$ cat src/rtl/btn_irq_ctrl_pkg.sv
// Shared definitions for the button interrupt controller.
//   - register select codes (byte address bits [3:2])
//   - EDGE register field positions and reset value
package btn_irq_ctrl_pkg;

  localparam logic [1:0] BTN_REG_STATE  = 2'd0;  // 0x0
  localparam logic [1:0] BTN_REG_PEND   = 2'd1;  // 0x4
  localparam logic [1:0] BTN_REG_ENABLE = 2'd2;  // 0x8
  localparam logic [1:0] BTN_REG_EDGE   = 2'd3;  // 0xC

  localparam int BTN_EDGE_RISE_LSB = 0;
  localparam int BTN_EDGE_FALL_LSB = 16;

  // Rise detection on for every button, fall detection off.
  localparam logic [31:0] BTN_EDGE_RST = 32'h0000_FFFF;

  // Expand 4 byte enables into a 32-bit bit mask.
  function automatic logic [31:0] btn_byte_mask(input logic [3:0] sel);
    logic [31:0] m;
    m = '0;
    for (int b = 0; b < 4; b++) m[8*b +: 8] = {8{sel[b]}};
    return m;
  endfunction

endpackage

$ cat src/rtl/btn_sync_debounce.sv
// One button bit: 2-FF synchroniser followed (with BTN_IRQ_DEBOUNCE_EN)
// by a two-sample debouncer clocked by a shared tick.
// Ports:
//   clk, rst_i   clock, synchronous active-low reset
//   tick_i       sample strobe from the parent prescaler (debounce build only)
//   btn_i        raw asynchronous pin
//   state_o      debounced (or merely synchronised) level
// Macro: BTN_IRQ_DEBOUNCE_EN selects the debounced build.
module btn_sync_debounce
  import btn_irq_ctrl_pkg::*;
(
  input  logic clk,
  input  logic rst_i,
`ifdef BTN_IRQ_DEBOUNCE_EN
  input  logic tick_i,
`endif
  input  logic btn_i,
  output logic state_o
);

  logic [1:0] sync_q;

  always_ff @(posedge clk) begin
    if (!rst_i) sync_q <= '0;
    else        sync_q <= {sync_q[0], btn_i};
  end

`ifdef BTN_IRQ_DEBOUNCE_EN
  logic samp_q, level_q;

  // The level only moves when two consecutive ticks agree, so any
  // excursion shorter than one tick period is seen at most once.
  always_ff @(posedge clk) begin
    if (!rst_i) begin
      samp_q  <= 1'b0;
      level_q <= 1'b0;
    end else if (tick_i) begin
      samp_q <= sync_q[1];
      if (sync_q[1] == samp_q && sync_q[1] != level_q) level_q <= sync_q[1];
    end
  end

  assign state_o = level_q;
`else
  assign state_o = sync_q[1];
`endif

endmodule

$ cat src/rtl/btn_irq_ctrl.sv
// Button interrupt controller: synchronise/debounce buttons, detect
// selected edges, latch pending bits and drive a level interrupt.
// Bus slave registers (adr_i[3:2]): 0 STATE (RO), 1 PEND (W1C),
// 2 ENABLE (RW), 3 EDGE (RW, rise [NUM_BTN-1:0], fall [16+:NUM_BTN]).
// Ports:
//   clk, rst_i                 clock, synchronous active-low reset
//   btn_i[NUM_BTN]             raw active-high button pins
//   adr_i, dat_i, sel_i, we_i, stb_i   bus request
//   ack_o, dat_o               bus response (ack one cycle after stb)
//   irq_o                      registered level interrupt
// Macro: BTN_IRQ_DEBOUNCE_EN enables the prescaler and debouncer.
module btn_irq_ctrl
  import btn_irq_ctrl_pkg::*;
#(
  parameter int NUM_BTN         = 7,
  parameter int DEBOUNCE_CYCLES = 250000
) (
  input  logic               clk,
  input  logic               rst_i,
  input  logic [NUM_BTN-1:0] btn_i,
  input  logic [3:0]         adr_i,
  input  logic [31:0]        dat_i,
  input  logic [3:0]         sel_i,
  input  logic               we_i,
  input  logic               stb_i,
  output logic               ack_o,
  output logic [31:0]        dat_o,
  output logic               irq_o
);

  logic [NUM_BTN-1:0] state;

`ifdef BTN_IRQ_DEBOUNCE_EN
  localparam int CW = (DEBOUNCE_CYCLES > 1) ? $clog2(DEBOUNCE_CYCLES) : 1;
  logic [CW-1:0] cnt_q, cnt_d;
  logic          tick;

  assign tick  = (cnt_q == CW'(DEBOUNCE_CYCLES - 1));
  assign cnt_d = tick ? '0 : cnt_q + 1'b1;

  always_ff @(posedge clk) begin
    if (!rst_i) cnt_q <= '0;
    else        cnt_q <= cnt_d;
  end
`else
  localparam int unused_debounce_cycles = DEBOUNCE_CYCLES;
`endif

  for (genvar g = 0; g < NUM_BTN; g++) begin : g_btn
    btn_sync_debounce u_bit (
      .clk     (clk),
      .rst_i   (rst_i),
`ifdef BTN_IRQ_DEBOUNCE_EN
      .tick_i  (tick),
`endif
      .btn_i   (btn_i[g]),
      .state_o (state[g])
    );
  end

  logic [NUM_BTN-1:0] state_prev_q, pend_q, pend_d, en_q, en_d;
  logic [NUM_BTN-1:0] rise_q, rise_d, fall_q, fall_d;
  logic [NUM_BTN-1:0] set_v, clr_v, m_lo, m_hi, d_lo, d_hi;
  logic               ack_q, ack_d, irq_q, irq_d;
  logic [31:0]        dat_q, dat_d, wmask, rdata;
  logic               access, wr, rd;
  logic [1:0]         reg_sel;
  logic               unused_adr;

  assign unused_adr = ^adr_i[1:0];
  assign reg_sel    = adr_i[3:2];
  assign access     = stb_i & ~ack_q;
  assign wr         = access & we_i;
  assign rd         = access & ~we_i;
  assign wmask      = btn_byte_mask(sel_i);
  assign m_lo       = wmask[BTN_EDGE_RISE_LSB +: NUM_BTN];
  assign m_hi       = wmask[BTN_EDGE_FALL_LSB +: NUM_BTN];
  assign d_lo       = dat_i[BTN_EDGE_RISE_LSB +: NUM_BTN];
  assign d_hi       = dat_i[BTN_EDGE_FALL_LSB +: NUM_BTN];

  always_comb begin
    set_v  = (state & ~state_prev_q & rise_q) | (~state & state_prev_q & fall_q);
    clr_v  = '0;
    en_d   = en_q;
    rise_d = rise_q;
    fall_d = fall_q;
    if (wr) begin
      case (reg_sel)
        BTN_REG_PEND:   clr_v = d_lo & m_lo;
        BTN_REG_ENABLE: en_d  = (en_q & ~m_lo) | (d_lo & m_lo);
        BTN_REG_EDGE: begin
          rise_d = (rise_q & ~m_lo) | (d_lo & m_lo);
          fall_d = (fall_q & ~m_hi) | (d_hi & m_hi);
        end
        default: ;
      endcase
    end
    // Set after clear: a new edge is never lost to a concurrent W1C.
    pend_d = (pend_q & ~clr_v) | set_v;

    case (reg_sel)
      BTN_REG_STATE:  rdata = 32'(state);
      BTN_REG_PEND:   rdata = 32'(pend_q);
      BTN_REG_ENABLE: rdata = 32'(en_q);
      default:        rdata = 32'(rise_q) | (32'(fall_q) << BTN_EDGE_FALL_LSB);
    endcase
    dat_d = rd ? (rdata & wmask) : dat_q;
    ack_d = stb_i & ~ack_q;
    irq_d = |(pend_q & en_q);
  end

  always_ff @(posedge clk) begin
    if (!rst_i) begin
      state_prev_q <= '0;
      pend_q       <= '0;
      en_q         <= '0;
      rise_q       <= BTN_EDGE_RST[BTN_EDGE_RISE_LSB +: NUM_BTN];
      fall_q       <= BTN_EDGE_RST[BTN_EDGE_FALL_LSB +: NUM_BTN];
      ack_q        <= 1'b0;
      dat_q        <= '0;
      irq_q        <= 1'b0;
    end else begin
      state_prev_q <= state;
      pend_q       <= pend_d;
      en_q         <= en_d;
      rise_q       <= rise_d;
      fall_q       <= fall_d;
      ack_q        <= ack_d;
      dat_q        <= dat_d;
      irq_q        <= irq_d;
    end
  end

  assign ack_o = ack_q;
  assign dat_o = dat_q;
  assign irq_o = irq_q;

endmodule
$ cat config.mk
export PLATFORM = asap7
export DESIGN_NAME = btn_irq_ctrl
export DESIGN_NICKNAME = d
export VERILOG_FILES = /design/src/rtl/btn_irq_ctrl_pkg.sv /design/src/rtl/btn_sync_debounce.sv /design/src/rtl/btn_irq_ctrl.sv
export SDC_FILE = /design/constraint.sdc
export NUM_CORES = 1
export LEC_CHECK = 0
export ABC_AREA = 1
export BUFFER_PORTS_ARGS = -buffer_cell BUFx2_ASAP7_75t_R
export CAP_MARGIN = 15
export CORE_AREA = 1 1 11.1 11.3
export CORNER = BC
export DETAILED_ROUTE_END_ITERATION = 16
export DIE_AREA = 0 0 12.1 12.3
export PLACE_DENSITY = 0.74
export SLEW_MARGIN = 20
export SYNTH_ARGS = -nofsm -noshare
export SYNTH_HDL_FRONTEND = slang
export SYNTH_HIERARCHICAL = 1
export SYNTH_MINIMUM_KEEP_SIZE = 0
export SYNTH_SLANG_ARGS = --single-unit
$ cat constraint.sdc
# times in ps, capacitances in fF
create_clock -name clk -period 225 [get_ports clk]
set_input_delay 22.5 -clock clk [delete_from_list [all_inputs] [get_ports clk]]
set_output_delay 22.5 -clock clk [all_outputs]
set_load 2 [all_outputs]
==> impl_metrics.tcl, run 1 <==
set metrics [dict create \
    hpwl_um 618 \
    wl_per_cell_um 1.54 \
    holdCritPathClass "in -> reg" \
    grt_pass1_wl_mm 1.42 \
    finalHoldViolations 0 \
    coreArea_sq_um 100 \
    place.gp.congestion 0.560 \
    max_stage_delay_ps 55 \
    start_util_pct 49.2 \
    min_period_over_period_pct 79.1 \
    worst-path-buf-inv 1 \
    nNetsFinal 523 \
    synth.area.top_cells "DFFHQNx1, AOI21x1, NAND2x1" \
    cts_buffers 9 \
    postSynth.asyncResetShare_pct 0 \
    clockBufferDepth 2 \
    synth_cell_type_count 29 \
    finalSetupViolations 0 \
    crit_family "flip-flops" \
    ir_drop_v 0.00522 \
    fmax_mhz 5620 \
    synth_seq_cells 65 \
    place_inst 504 \
    synth.most_common_cell "DFFHQNx1" \
    synth_common_cells "DFFHQNx1, INVx1, NAND2x1" \
    powerDensity_nw_per_um2 16100 \
    relSlewSlack_pct 67.8 \
    first_pass_iters 3 \
    holdWs_ps 2.70 \
    insertion_delay_ps 46 \
    area_delta_synth_final_pct 15.8 \
    die_y_um 12.3 \
    yosysTopAreaCell "DFFHQNx1" \
    syn_area_per_cell_sq_um 0.125 \
    drive_gt1_share_pct 31.7 \
    fill_cells 578 \
    synth_top_area_share_pct 38.4 \
    p_leak_nw 33.8 \
    ctsHoldBuffers 29 \
    clk_pin_slew_ps 25 \
    multi_input_area_sq_um 24.4 \
    ant_nets 0 \
    boundaryPins 85 \
    die_x_um 12.1 \
    num_vias 3205 \
    rsz0062_at_grt "false" \
    setup_tns_ps 0 \
    utilization_pct 57.0 \
    syn_inst 396 \
    fin_skew_ps 4.10 \
    slowest_stage "DFFHQNx1" \
    maxCapViolCount 0 \
    synthesis.area_sq_um 49.4 \
    num_rows 37 \
    critPathRequiredTime_ps 259 \
    final_cells 551 \
    startpoint_type "flip-flop" \
    track_usage_pct 7.52 \
    seq_area_sq_um 19.0 \
    endpoint_kind "flip-flop" \
    gr-total-overflow 0 \
    critical_path.cell_chain "NAND3x2 -> INVx1 -> AO21x1 -> AOI21x1" \
    tightest_slew_ps 103 \
    io_buffers 44 \
    outcome "complete, no violations" \
    period_minus_slack_ps 178 \
    wirelength_um 848 \
    report.final.slew_viol_count 0 \
    cts_tree "built" \
    routed_via_density 5.82 \
    cp_max_fo 14 \
    drc_errors 0 \
    ctsResizeCount 0 \
    cts_sinks 65 \
    total_power_w 0.000921 \
    crit_type "reg -> reg" \
    ys_seq_area_share_pct 38.4 \
    drt_iter0_markers 56 \
    n_antenna_cell 0 \
    htree_levels 3 \
    synthFlopType "DFFHQNx1" \
    cts_setup_buffers 0 \
    grt_max_degree 29 \
    grt_pass1_vias 3200 \
    die_area_sq_um 149 \
    cts_root_buf "BUFx2" \
    synth_warnings 39 \
    arrival_ps 212 \
]
stage by stage:
step                      setup WS (ps)  cell area, sq um
after floorplan                    66.6              50.2
after global placement             56.0              53.2
after detailed placement           53.8              53.2
after CTS                          49.8              57.1
after global routing               40.6              57.2
final                              47.0              57.2
layer usage:
metal	routed length [um]	track usage, %	vias to the layer above
M2	325	16.1	1660
M3	414	14.8	144
M1	-	-	1355
M5	44	3.58	0
M4	64	2.42	46
M6	0	0	0
M7	0	0	-
power breakdown:
part	total, W	internal (W)	switching (W)
Clock	0.000329	0.000175	0.000154
Combinational	0.000138	0.0000551	0.0000826
Sequential	0.000455	0.000446	0.00000814
cell families (layout without fill, tap and decap cells):
group / after synthesis / after routing / synth area share [%]
compound gates: 91 / 91 / 20.0
simple gates: 138 / 138 / 29.4
buf+inv: 101 / 165 / 12.2
other cells: 1 / 18 / 0.0885
flops: 65 / 65 / 38.4
worst paths after layout:
check / to / startpoint / slack, ps / cells after the start
worst min register to register: g_btn[3].u_bit/sync_q[1] / g_btn[3].u_bit/sync_q[0] / 35 / 1
worst max-delay path: fall_q[6] / ack_o / 47 / 4
worst max register to register: fall_q[6] / ack_o / 47 / 4
worst min-delay path: pend_q[1] / rst_i / 3 / 3
cell type report:
| cell class | count | share of cell area (%) |
|---|---|---|
| clock buffers | 16 | 3.03 |
| inverters | 67 | 5.43 |
| flip-flops and latches | 65 | 33.1 |
| well taps | 74 | 3.77 |
| tie cells | 18 | 1.38 |
| repair buffers | 82 | 10.6 |
| multi-input cells | 229 | 42.6 |
sequential cells by signal, summed over array words and instances (netlist names), 7 cells and up:
signal              cells
dat_o                  14
g_btn.u_bit/sync_q     14
en_q                    7
fall_q                  7
pend_q                  7
rise_q                  7
state_prev_q            7
worst reg2reg max path: cells and delay by family, from the launching register on:
kind	cells	stage delay, ps
flip-flops	1	55
buffers and inverters	1	45
AO/OA/AOI/OAI	2	42
AND/OR/NAND/NOR	1	23
cells in the final DEF, fill, tap and decap left out, types with 13 or more instances in the layout:
cell | synthesis | final
BUFx2 | 25 | 86
DFFHQNx1 | 65 | 65
INVx1 | 57 | 57
NAND2x1 | 43 | 43
AOI21x1 | 39 | 39
AO21x1 | 28 | 28
NOR2x1 | 23 | 23
TIELOx1 | 1 | 18
AND3x1 | 15 | 15
OAI21x1 | 14 | 14
AND2x2 | 14 | 14
NAND3x1 | 13 | 13
(Power assumes the default switching activity.)
==> inputs of run 2 (changes only) <==
==> constraint.sdc (replaced) <==
# times in ps, capacitances in fF
create_clock -name clk -period 180 [get_ports clk]
set_input_delay 18 -clock clk [delete_from_list [all_inputs] [get_ports clk]]
set_output_delay 18 -clock clk [all_outputs]
set_load 2 [all_outputs]
==> run 2 against run 1 <==
Maximum frequency is 2.6% higher. First-iteration DRC count is 23% higher. Non-clock buffer count is 19 higher. Core utilization is 1.7 points higher. Cell count is 3.4% higher. Largest cell class unchanged. Design area is 3.0% higher. Clock-buffer cell count is 2 lower. Critical endpoint is now dat_o[20]. Routed wire length is 0.71% higher. Global-route usage hardly changed. Via count is 4.5% higher. Flip-flop and latch count stayed put. Largest power group unchanged.
==> impl_metrics.tcl, run 2 (synthesis gave the netlist of run 1 again) <==
set metrics [dict create \
    outcome "complete, no violations" \
    final_area_sq_um 58.9 \
    startpoint_type "flip-flop" \
    report.final.slew_viol_count 0 \
    die_x_um 12.1 \
    crit_type "reg -> reg" \
    hpwl_um 607 \
    tightest_slew_ps 82.9 \
    holdCritPathClass "in -> reg" \
    io_buffers 44 \
    slowest_stage "DFFHQNx1" \
    setup_tns_ps 0 \
    insertion_delay_ps 46 \
    wirelength_um 854 \
    r2r_slack_ps 7 \
    max_stage_delay_ps 57 \
    seq_area_sq_um 19.0 \
    htree_levels 3 \
    place_ws_ps 15.0 \
    final_common_cell "BUFx2" \
    finalHoldViolations 0 \
    combPwrFrac_pct 15.0 \
    die_y_um 12.3 \
    nNetsFinal 542 \
    ctsResizeCount 0 \
    reg2reg_to "dat_o[20]" \
    r2r_start "ack_o" \
    clkPwrFrac_pct 38.0 \
    ir_drop_v 0.00714 \
    hold_depth 4 \
    n_antenna_cell 0 \
    gr-total-overflow 0 \
    clk_pin_slew_ps 25 \
    grt_pass1_vias 3258 \
    min_period_over_period_pct 96.4 \
    drc_errors 0 \
    cts_sinks 65 \
    cts_root_buf "BUFx2" \
    first_pass_iters 2 \
    dr_wl_m3_um 412 \
    arrival_ps 207 \
    place.gp.congestion 0.549 \
    clockBufferDepth 2 \
    cts_setup_buffers 0 \
    die_area_sq_um 149 \
    rsz0062_at_grt "false" \
    dr_wl_m4_um 71 \
    grt_max_degree 36 \
    period_minus_slack_ps 173 \
    ant_nets 0 \
    cts_buffers 9 \
    relSlewSlack_pct 74.1 \
    cts_tree "built" \
    num_vias 3348 \
    fin_skew_ps 3.82 \
    cell_internal_pwr_w 0.000887 \
    crit_path_start "ack_o" \
    finalSetupViolations 0 \
    critPathRequiredTime_ps 213 \
    p_leak_nw 35.1 \
    ctsHoldBuffers 44 \
    fmax_mhz 5760 \
    coreArea_sq_um 100 \
    maxCapViolCount 0 \
    drt_iter0_markers 69 \
    fill_cells 544 \
    track_usage_pct 7.50 \
    start_util_pct 49.2 \
    post_dp_cell_area_sq_um 53.5 \
    layout_common_cells "BUFx2, DFFHQNx1, INVx1" \
    worstRegToRegCells 5 \
    switchingPower_w 0.000322 \
    routed.top_layer "M5" \
    endpoint_kind "flip-flop" \
    drive_gt1_share_pct 34.3 \
    cp-endpoint "dat_o[20]" \
    powerDensity_nw_per_um2 20500 \
    grt_pass1_wl_mm 1.43 \
    boundaryPins 85 \
    swShare_pct 26.6 \
    area_delta_synth_final_pct 19.3 \
    cp_max_fo 19 \
    num_rows 37 \
    critical_path.cell_chain "NAND2x2 -> NOR2x2 -> INVx2 -> OR3x1 -> AOI21x1" \
    p_seq_share_pct 47.0 \
    routed_via_density 5.87 \
    wl_m2_um 327 \
    setup_ws_ps 6.51 \
    multi_input_area_sq_um 24.4 \
    wl_per_cell_um 1.50 \
]
## run 2: through the flow
stage / power [W] / utilization (%) / instances / hold slack, ps
after floorplan: 0.000723 / - / 413 / 16.7
after global placement: 0.000747 / 53.3 / 506 / 32.8
after detailed placement: 0.000749 / 53.3 / 506 / 33.0
after CTS: 0.00121 / 58.5 / 566 / 0.0267
after global routing: 0.00124 / 58.7 / 570 / 0.770
final: 0.00121 / 58.7 / 570 / 2.85
## run 2: final cells by class
| type | count | area share (%) |
|---|---|---|
| timing repair buffer | 101 | 12.8 |
| sequential | 65 | 32.2 |
| tap | 74 | 3.66 |
| multi-input combinational | 229 | 41.4 |
| clock inverter | 2 | 0.247 |
| clock buffer | 14 | 3.12 |
| tie | 18 | 1.34 |
| inverter | 67 | 5.27 |
## run 2: how the worst min path moves through the flow
stage                          from                       end  slack, ps
final                     dat_i[16]                 fall_q[0]          3
after global routing      dat_i[16]                 fall_q[0]        0.8
after CTS                 dat_i[17]                 fall_q[1]       0.03
after detailed placement   btn_i[1]  g_btn[1].u_bit/sync_q[0]         33
after global placement     btn_i[6]  g_btn[6].u_bit/sync_q[0]         33
after floorplan               rst_i  g_btn[0].u_bit/sync_q[1]         17
## run 2: power by group through the flow
| stage | Combinational, W | Clock, W | Sequential [W] |
|---|---|---|---|
| after global routing | 0.000191 | 0.000481 | 0.000570 |
| after detailed placement | 0.000159 | 0 | 0.000590 |
| after CTS | 0.000180 | 0.000463 | 0.000568 |
| after floorplan | 0.000134 | 0 | 0.000589 |
| after global placement | 0.000157 | 0 | 0.000590 |
| final | 0.000182 | 0.000459 | 0.000568 |
## run 2: worst max-delay path: cells and delay by family, from the launching register on
kind                   cells  cell delay, ps
flip-flops                 1              57
AO/OA/AOI/OAI              1               9
AND/OR/NAND/NOR            3              59
buffers and inverters      1              30
## run 2: per-layer routing
metal | vias to the layer above | global-route usage (%)
M3 | 158 | 15.0
M4 | 48 | 2.74
M2 | 1749 | 15.7
M6 | 0 | 0
M1 | 1393 | -
M7 | - | 0
M5 | 0 | 3.33
==> inputs of run 3 (changes only) <==
--- a/config.mk
+++ b/config.mk
@@ -8,14 +8,13 @@
 export ABC_AREA = 1
 export BUFFER_PORTS_ARGS = -buffer_cell BUFx2_ASAP7_75t_R
 export CAP_MARGIN = 15
-export CORE_AREA = 1 1 11.1 11.3
+export CORE_AREA = 1 1 10.9 11.1
 export CORNER = BC
+export CTS_CLUSTER_DIAMETER = 20
 export DETAILED_ROUTE_END_ITERATION = 16
-export DIE_AREA = 0 0 12.1 12.3
+export DIE_AREA = 0 0 11.9 12.1
 export PLACE_DENSITY = 0.74
 export SLEW_MARGIN = 20
 export SYNTH_ARGS = -nofsm -noshare
 export SYNTH_HDL_FRONTEND = slang
-export SYNTH_HIERARCHICAL = 1
-export SYNTH_MINIMUM_KEEP_SIZE = 0
 export SYNTH_SLANG_ARGS = --single-unit
==> run 3 against run 2 <==
Combinational power is 8% lower. Flip-flop and latch count stayed put. Highest routed layer unchanged. Global-route usage down 0.54 points. Clock-buffer cell count decreased by 2. Critical endpoint is now pend_q[1]. Non-clock buffer count down 8. First-iteration DRC count is 43% lower. Maximum frequency increased by 0.11%.
==> impl_metrics.tcl, run 3 <==
set metrics [dict create \
    crit_path_start "ack_o" \
    cp_max_fo 7 \
    r2r_start "ack_o" \
    outcome "complete, no violations" \
    routed_via_density 5.58 \
    drt_iter0_markers 39 \
    clk_pin_slew_ps 27 \
    track_usage_pct 6.96 \
    utilization_pct 57.1 \
    die_x_um 11.9 \
    wirelength_um 769 \
    synth_top_area_share_pct 40.3 \
    crit_type "reg -> reg" \
    grt_pass1_vias 2950 \
    gr-total-overflow 0 \
    switchingPower_w 0.000325 \
    final_common_cell "BUFx2" \
    max_stage_delay_ps 48 \
    synth_common_cells "DFFHQNx1, INVx1, NAND2x1" \
    crit_top_cell "NAND2x1" \
    synth_seq_cells 65 \
    fmax_mhz 5770 \
    wl_per_cell_um 1.41 \
    clockBufferDepth 2 \
    postSynth.asyncResetShare_pct 0 \
    worstRegToRegCells 5 \
    cts_root_buf "BUFx2" \
    holdCritPathClass "in -> reg" \
    start_util_pct 47.9 \
    period_minus_slack_ps 173 \
    p_leak_nw 32.2 \
    arrival_ps 207 \
    drive_gt1_share_pct 30.4 \
    fill_cells 519 \
    r2r_slack_ps 7 \
    die_y_um 12.1 \
    swShare_pct 27.5 \
    layout_common_cells "BUFx2, DFFHQNx1, INVx1" \
    htree_levels 3 \
    syn_inst 378 \
    ant_nets 0 \
    grt_pass1_wl_mm 1.29 \
    ys_seq_area_share_pct 40.3 \
    cts_tree "built" \
    clkPwrFrac_pct 37.8 \
    hold_depth 4 \
    boundaryPins 85 \
    endpoint_kind "flip-flop" \
    fin_skew_ps 4.16 \
    die_area_sq_um 144 \
    tightest_slew_ps 88.6 \
    min_period_over_period_pct 96.3 \
    synth.area.top_cells "DFFHQNx1, AOI21x1, NAND2x1" \
    cts_buffers 9 \
    report.final.slew_viol_count 0 \
    num_rows 37 \
    critical_path.cell_chain "NAND2x1 -> NOR2x1 -> NAND2x1 -> OAI21x1 -> AOI21x1" \
    hp-start "dat_i[18]" \
    powerDensity_nw_per_um2 21100 \
    coreArea_sq_um 98.2 \
    ctsResizeCount 0 \
    startpoint_type "flip-flop" \
    crit_family "simple AND/OR/NAND/NOR gates" \
    reg2reg_to "pend_q[1]" \
    finalHoldViolations 0 \
    setup_tns_ps 0 \
    synthesis.area_sq_um 47.1 \
    first_pass_iters 3 \
    synth.most_common_cell "DFFHQNx1" \
    cell_internal_pwr_w 0.000858 \
    hold_end "fall_q[2]" \
    relSlewSlack_pct 72.3 \
    synth_warnings 1 \
    rsz0062_at_grt "false" \
    grt_max_degree 20 \
    place.gp.congestion 0.521 \
    io_buffers 44 \
    slowest_stage "DFFHQNx1" \
    maxCapViolCount 0 \
    nNetsFinal 516 \
    insertion_delay_ps 47 \
    seq_area_sq_um 19.0 \
    hpwl_um 607 \
    critPathRequiredTime_ps 213 \
    cts_sinks 65 \
    synth_cell_type_count 22 \
    worst-path-buf-inv 0 \
    syn_area_per_cell_sq_um 0.124 \
    synthFlopType "DFFHQNx1" \
    multi_input_area_sq_um 22.6 \
    drc_errors 0 \
    finalSetupViolations 0 \
    area_delta_synth_final_pct 19.2 \
    combPwrFrac_pct 14.2 \
    n_antenna_cell 0 \
    yosysTopAreaCell "DFFHQNx1" \
    ir_drop_v 0.00911 \
    p_seq_share_pct 48.0 \
    num_vias 3037 \
]
## run 3: cell count changes after synthesis, sizes merged, moves of 2 or more
cell	delta
OA21	+14
AO21	-7
INV	-8
AND3	-13
AND2	-15
OAI21	+7
NAND3	+2
OR3	-3
AOI21	-2
NOR2	+9
## run 3: stage by stage
step	total power [W]	area (sq um)	setup slack, ps	cells	hold WS [ps]
3_5_place_dp	0.000741	51.5	12.7	491	31.8
2_1_floorplan	0.000719	47.8	7.51	395	20.2
4_1_cts	0.00119	55.9	8.00	542	0.160
3_3_place_gp	0.000739	51.5	14.3	491	31.8
6_report	0.00118	56.1	6.70	544	1.76
5_1_grt	0.00122	56.1	1.03	544	0.0477
## run 3: layout make-up
| cell class | instances | area share [%] |
|---|---|---|
| Multi-Input combinational cell | 219 | 40.2 |
| Sequential cell | 65 | 33.8 |
| Timing Repair Buffer | 93 | 12.5 |
| Inverter | 59 | 4.83 |
| Tap cell | 74 | 3.85 |
| Clock buffer | 12 | 2.78 |
| Tie cell | 18 | 1.40 |
| Clock inverter | 4 | 0.624 |
## run 3: tightest hold or removal path, stage by stage
cell and delay (ps):
BUFx2 10, BUFx2 13, NAND3x1 12, AOI21x1 8
## run 3: worst max path at each step
| stage | cells past startpoint | to | slack [ps] |
|---|---|---|---|
| 3_5_place_dp | 6 | dat_o[5] | 13 |
| 5_1_grt | 5 | pend_q[1] | 1 |
| 4_1_cts | 5 | pend_q[1] | 8 |
| 3_3_place_gp | 5 | pend_q[4] | 14 |
| 6_report | 5 | pend_q[1] | 7 |
| 2_1_floorplan | 5 | dat_o[16] | 8 |
## run 3: kinds of logic (layout without fill, tap and decap cells)
kind of cell           Yosys count  after routing  synth area share [%]
AO/OA/AOI/OAI                  102            102                  23.5
buffers and inverters           93            168                  11.7
flip-flops                      65             65                  40.3
other                            1             18                0.0930
AND/OR/NAND/NOR                117            117                  24.5
## run 3: routing by layer
metal	routed length (um)	share of wire [%]	GRT usage, %	up-vias
M1	-	-	-	1324
M2	305	40	14.7	1566
M3	366	48	13.5	108
M4	57	7.4	2.85	39
M5	39	5.1	3.10	0
M6	0	0	0	0
M7	0	0	0	-
## run 3: power by group through the flow
stage,combinational (W),sequential [W],clock (W)
after floorplan,0.000130,0.000589,0
after global placement,0.000149,0.000589,0
after detailed placement,0.000151,0.000590,0
after CTS,0.000168,0.000568,0.000454
after global routing,0.000177,0.000569,0.000470
final,0.000168,0.000568,0.000447
## run 3: timing repair
item,in CTS,in global routing
hold buffers,35,2
setup buffers,0,0
endpoints found under the hold margin,30,2
